**config.mk**
```make
export PLATFORM = asap7
export DESIGN_NAME = fir_decimator
export DESIGN_NICKNAME = d
export VERILOG_FILES = /design/src/rtl/fir_pkg.sv /design/src/rtl/fir_mac.sv /design/src/rtl/fir_decimator.sv
export SDC_FILE = /design/constraint.sdc
export NUM_CORES = 2
export LEC_CHECK = 0
export ABC_AREA = 1
export BUFFER_PORTS_ARGS = -buffer_cell BUFx3_ASAP7_75t_R
export CORE_MARGIN = 1.2
export CORE_UTILIZATION = 66
export CORNER = TC
export DETAILED_ROUTE_END_ITERATION = 8
export PLACE_DENSITY = 0.84
export SETUP_SLACK_MARGIN = 2.0
export SYNTH_ARGS = -nofsm -noshare
export SYNTH_HDL_FRONTEND = slang
export SYNTH_SLANG_ARGS = --single-unit
```
**constraint.sdc**
```tcl
# times in ps, capacitances in fF
create_clock -name clk -period 2820 [get_ports clk]
set_input_delay 141 -clock clk [delete_from_list [all_inputs] [get_ports clk]]
set_output_delay 141 -clock clk [all_outputs]
set_load 2 [all_outputs]
```
**src/rtl/fir_pkg.sv**
```systemverilog
// Shared types and sizing helpers for the polyphase-free FIR decimator.
package fir_pkg;

  typedef enum logic [1:0] {
    IDLE  = 2'd0,
    MAC   = 2'd1,
    ROUND = 2'd2,
    OUT   = 2'd3
  } state_t;

  // Accumulator wide enough for TAPS full-precision products without overflow.
  function automatic int acc_width(input int iw, input int cw, input int taps);
    return iw + cw + $clog2(taps);
  endfunction

endpackage

```
**src/rtl/fir_mac.sv**
```systemverilog
// Single multiply-accumulate lane with Q1.(CW-1) rounding and output saturation.
module fir_mac #(
  parameter int IW = 16,
  parameter int CW = 16,
  parameter int AW = 37
) (
  input  logic                 clk,
  input  logic                 reset,
  input  logic                 clr,
  input  logic                 en,
  input  logic signed [IW-1:0] sample,
  input  logic signed [CW-1:0] coef,
  output logic signed [IW-1:0] result
);

  localparam logic signed [AW:0] RND  = (AW+1)'(1) << (CW - 2);
  localparam logic signed [AW:0] MAXV = (AW+1)'({(IW-1){1'b1}});
  localparam logic signed [AW:0] MINV = ~MAXV;

  logic signed [IW+CW-1:0] prod;
  logic signed [AW-1:0]    prod_ext;
  logic signed [AW-1:0]    acc_q, acc_d;
  logic signed [AW:0]      rounded;

  assign prod     = sample * coef;
  assign prod_ext = AW'(prod);

  // clr restarts the sum with the current product rather than zero.
  always_comb begin
    acc_d = clr ? '0 : acc_q;
    if (en) acc_d = acc_d + prod_ext;
  end

  always_ff @(posedge clk) begin
    if (reset) acc_q <= '0;
    else       acc_q <= acc_d;
  end

  assign rounded = ($signed({acc_q[AW-1], acc_q}) + RND) >>> (CW - 1);

  always_comb begin
    if (rounded > MAXV)      result = MAXV[IW-1:0];
    else if (rounded < MINV) result = MINV[IW-1:0];
    else                     result = rounded[IW-1:0];
  end

endmodule

```
**src/rtl/fir_decimator.sv**
```systemverilog
// Multi-channel FIR decimator: register delay lines, decimation counter and a
// sequencer that time-shares one MAC lane across all taps and channels.
//   state | meaning
//   IDLE  | accepting frames, waiting for the decimation trigger
//   MAC   | one tap per cycle, channel 0 first
//   ROUND | last channel's sum rounded and saturated
//   OUT   | out_data new, out_valid high
module fir_decimator
  import fir_pkg::*;
#(
  parameter int IW       = 16,
  parameter int CW       = 16,
  parameter int TAPS     = 32,
  parameter int CHANNELS = 2,
  parameter int DECIM    = 6
) (
  input  logic                        clk,
  input  logic                        reset,
  input  logic [TAPS-1:0][CW-1:0]     coefficients,
  input  logic                        in_valid,
  output logic                        in_ready,
  input  logic [CHANNELS-1:0][IW-1:0] in_data,
  output logic                        out_valid,
  output logic [CHANNELS-1:0][IW-1:0] out_data
);

  localparam int AW  = acc_width(IW, CW, TAPS);
  localparam int PW  = $clog2(TAPS);
  localparam int CHW = (CHANNELS > 1) ? $clog2(CHANNELS) : 1;
  localparam int DW  = (DECIM > 1) ? $clog2(DECIM) : 1;

  state_t                      state_q, state_d;
  logic [IW-1:0]               dl_q [CHANNELS][TAPS];
  logic [IW-1:0]               dl_d [CHANNELS][TAPS];
  logic [PW-1:0]               wr_ptr_q, wr_ptr_d, tap_q, tap_d, rd_idx;
  logic [PW:0]                 rd_sum;
  logic [CHW-1:0]              ch_q, ch_d;
  logic [DW-1:0]               dcnt_q, dcnt_d;
  logic [CHANNELS-1:0][IW-1:0] res_q, res_d, out_data_q, out_data_d;
  logic                        xfer, trigger, last_mac, mac_clr, mac_en;
  logic [IW-1:0]               mac_result;

  assign xfer     = in_valid && in_ready;
  assign trigger  = xfer && (dcnt_q == DW'(DECIM - 1));
  assign last_mac = (ch_q == CHW'(CHANNELS - 1)) && (tap_q == PW'(TAPS - 1));

  always_ff @(posedge clk) begin
    if (reset) state_q <= IDLE;
    else       state_q <= state_d;
  end

  always_comb begin
    state_d = state_q;
    case (state_q)
      IDLE:    if (trigger) state_d = MAC;
      MAC:     if (last_mac) state_d = ROUND;
      ROUND:   state_d = OUT;
      OUT:     state_d = IDLE;
      default: state_d = IDLE;
    endcase
  end

  always_comb begin
    in_ready  = (state_q == IDLE);
    out_valid = (state_q == OUT);
    mac_en    = (state_q == MAC);
    mac_clr   = mac_en && (tap_q == '0);
  end

  always_comb begin
    dl_d     = dl_q;
    wr_ptr_d = wr_ptr_q;
    dcnt_d   = dcnt_q;
    if (xfer) begin
      for (int c = 0; c < CHANNELS; c++) dl_d[c][wr_ptr_q] = in_data[c];
      wr_ptr_d = (wr_ptr_q == PW'(TAPS - 1)) ? '0 : wr_ptr_q + 1'b1;
      dcnt_d   = trigger ? '0 : dcnt_q + 1'b1;
    end
  end

  // Newest sample sits just behind the write pointer; tap i reaches i frames back.
  assign rd_sum = {1'b0, wr_ptr_q} + (PW+1)'(TAPS - 1) - {1'b0, tap_q};
  assign rd_idx = (rd_sum >= (PW+1)'(TAPS)) ? PW'(rd_sum - (PW+1)'(TAPS)) : PW'(rd_sum);

  // A channel's finished sum is visible while the next channel loads its first tap.
  always_comb begin
    tap_d      = '0;
    ch_d       = '0;
    res_d      = res_q;
    out_data_d = out_data_q;
    if (state_q == MAC && !last_mac) begin
      if (tap_q == PW'(TAPS - 1)) begin
        ch_d = ch_q + 1'b1;
      end else begin
        tap_d = tap_q + 1'b1;
        ch_d  = ch_q;
      end
    end
    if (mac_clr && ch_q != '0) res_d[ch_q - 1'b1] = mac_result;
    if (state_q == ROUND) begin
      out_data_d             = res_q;
      out_data_d[CHANNELS-1] = mac_result;
    end
  end

  always_ff @(posedge clk) begin
    if (reset) begin
      for (int c = 0; c < CHANNELS; c++)
        for (int t = 0; t < TAPS; t++) dl_q[c][t] <= '0;
      wr_ptr_q   <= '0;
      dcnt_q     <= '0;
      tap_q      <= '0;
      ch_q       <= '0;
      res_q      <= '0;
      out_data_q <= '0;
    end else begin
      dl_q       <= dl_d;
      wr_ptr_q   <= wr_ptr_d;
      dcnt_q     <= dcnt_d;
      tap_q      <= tap_d;
      ch_q       <= ch_d;
      res_q      <= res_d;
      out_data_q <= out_data_d;
    end
  end

  fir_mac #(
    .IW(IW),
    .CW(CW),
    .AW(AW)
  ) u_mac (
    .clk   (clk),
    .reset (reset),
    .clr   (mac_clr),
    .en    (mac_en),
    .sample(dl_q[ch_q][rd_idx]),
    .coef  (coefficients[tap_q]),
    .result(mac_result)
  );

  assign out_data = out_data_q;

endmodule

```
==> impl_metrics.ini <==
[setup_path]
cp_data_required_time_ps = 2916
critical_path_class = register to register
worst_ep_arrival_time_ps = 1674
crit_path_frequent_cell = FAx1
cpPeakStageDelay_ps = 210
worst_setup_path_start_kind = register
critPathTopFamily = adder cells
cp_num_buf_inv = 4
path_max_fanout = 56
worstSetupEndpointType = register
slowest_stage = FAx1

[clocking]
post-cts-setup-buffer-count = 0
post_cts_resized = 0
cts_tree = done
cts_made_buffers = 59
clockBufferDepth = 3
cts_root_buffer = BUFx8
insertion_delay_ps = 119
hold_buffers = 0
htree_levels = 2
cts.clk_slew.worst_paths_ps = 18
cts.sinks = 1125

[final_layout]
diodes = 0
final-seq-area_um2 = 328
fillCellCount = 7841
multi_input_area_um2 = 628
drive_above_1_share = 0.295
syn2layout_area_growth_pct = 3.87
final_area_um2 = 1090
layout.nets = 9284

[synth]
synth_seq_area_share = 0.314
yosys.area_share.simple = 0.205
ys_warn_count = 1
synth_cell_types = 43
syn-num-nets = 9347
yosys_register_bits = 1125
syn_avg_cell_area_um2 = 0.123
yosysTopAreaCell = DFFHQNx1
ys_top_cells_by_area = DFFHQNx1 31%, OA211x2 12%, NAND2x1 11%, AO21x1 8.2%, FAx1 5.7%
synth-adder-area-share = 0.0576
synth_comb_area_leader = compound AO/OA/AOI/OAI gates
syn_inst = 8506
synth_top_area_share = 0.314
synth_compound_area_frac = 0.310
syn-cell-area_um2 = 1050
yosys.area_share.xor_xnor = 0.0279

[sta]
setup_viol = 0
fmax_mhz = 634
tightest_slew_ps = 400
fin_crit_sh = 0.560
max_slew_margin = -0.251
rsz0062_at_grt = false
tns_ps = 0
drv_slew = 83
skew_ps = 16.1
fin_crit_ps = 1578
hold_violations = 0

[floorplan]
die_area_um2 = 1780
rows = 146
die_h_um = 42.2
die_x_um = 42.2
ioPinCount = 581
start_util = 0.668
core_area_um2 = 1570

[detailed_routing]
num_vias = 79500
vias_per_cell = 8.97
drc = 0
firstDrtPassIters = 5
wl_per_cell_um = 3.10
wl_m3_mm = 13.2
first_iter_violations = 2528
detail-route-antenna-nets = 0
drt-total-wl_mm = 27.5
m2_length_mm = 8.26
wl_m4_mm = 4.48
highest_layer = M7

[grt]
grt_pass1_vias = 70800
grt_use_total = 0.178
grt_pass1_wl_mm = 40.8
grt_max_degree = 222
overflow = 0

[place]
place_area_um2 = 1060
dp_hpwl_mm = 17.9
place_congestion = 0.689
io_buffers = 580

[outcome]
status = finished, violations left
violations = slew limit

[flow_run]
drv_cap = 0

[min_path]
worstHoldPathType = register to register
[registers in the layout, indices dropped and copies added, names as in the netlist]
name	count
ch_q	1
dcnt_q	3
dl_q	1024
out_data	32
res_q	16
state_q	2
tap_q	5
u_mac.acc_q	37
wr_ptr_q	5
[layer usage]
metal  vias to the layer above  GRT usage
M7                           -    0.00175
M6                          16          0
M5                          26     0.0561
M4                         839     0.0578
M3                        7161      0.358
M2                       43400      0.396
M1                       28100          -
[cell type report]
type                       instances  share of cell area
clock buffer                      96              0.0227
clock inverter                    15             0.00272
inverter                         689              0.0281
multi-input combinational       5886               0.578
sequential                      1125               0.302
tap                              366             0.00982
timing repair buffer             682              0.0567
[worst paths after layout]
| kind | slack, ps | endpoint | start | cells past startpoint |
|---|---|---|---|---|
| max | 1242 | u_mac.acc_q[36] | tap_q[0] | 29 |
| max reg2reg | 1242 | u_mac.acc_q[36] | tap_q[0] | 29 |
| min | 53 | out_data[4] | out_data[4] | 1 |
| min reg2reg | 53 | out_data[4] | out_data[4] | 1 |
[kinds of logic (layout without fill, tap and decap cells)]
| family | Yosys count | after routing |
|---|---|---|
| compound gates | 2984 | 2984 |
| fa+ha+maj | 296 | 296 |
| buf+inv | 1495 | 1482 |
| xor+xnor | 182 | 182 |
| simple gates | 2424 | 2424 |
| flops | 1125 | 1125 |
[placed cells by master (no fill, tap or decap), drive strengths merged, types with 3 or more instances in the layout]
cell / count
AOI22: 61
XNOR2: 37
AOI211: 3
AOI221: 8
CKINVDC: 6
XOR2: 145
AND3: 215
AOI21: 360
AO21: 986
AO32: 10
OAI21: 230
NAND2: 1264
INV: 698
BUF: 778
AO22: 120
OR2: 36
NOR2: 474
DFFHQN: 1125
OA211: 1052
OA221: 6
NOR3: 3
AO221: 48
OAI22: 3
OR3: 95
NAND3: 17
FA: 294
AND2: 316
OA21: 95
[synthesized netlist by cell type, drive strengths merged]
master / instances
NOR3: 3
AO22: 120
AOI211: 3
AOI221: 8
AND3: 215
AOI22: 61
FA: 294
NAND3: 17
NOR2: 474
AO21: 986
NAND2: 1264
AO221: 48
OR3: 95
AO211: 1
OAI22: 3
OA22: 1
BUF: 806
AND4: 2
OA21: 95
INV: 689
OA211: 1052
AO32: 10
AOI21: 360
MAJ: 2
OAI21: 230
XOR2: 145
XNOR2: 37
OA221: 6
DFFHQN: 1125
AND2: 316
AND5: 2
OR2: 36
[stage by stage]
step | hold slack (ps) | util | setup slack, ps | std cells
2_1_floorplan | 51.4 | - | 1566 | 8506
6_report | 52.8 | 0.694 | 1242 | 8859
4_1_cts | 53.1 | 0.693 | 1273 | 8858
3_3_place_gp | 52.9 | 0.676 | 1314 | 8747
3_5_place_dp | 53.1 | 0.676 | 1285 | 8747
5_1_grt | 55.2 | 0.694 | 1199 | 8859
Power is left out: the tool's default activity adds up to more than one toggle a clock period on the data nets, which glitch-free logic cannot reach.
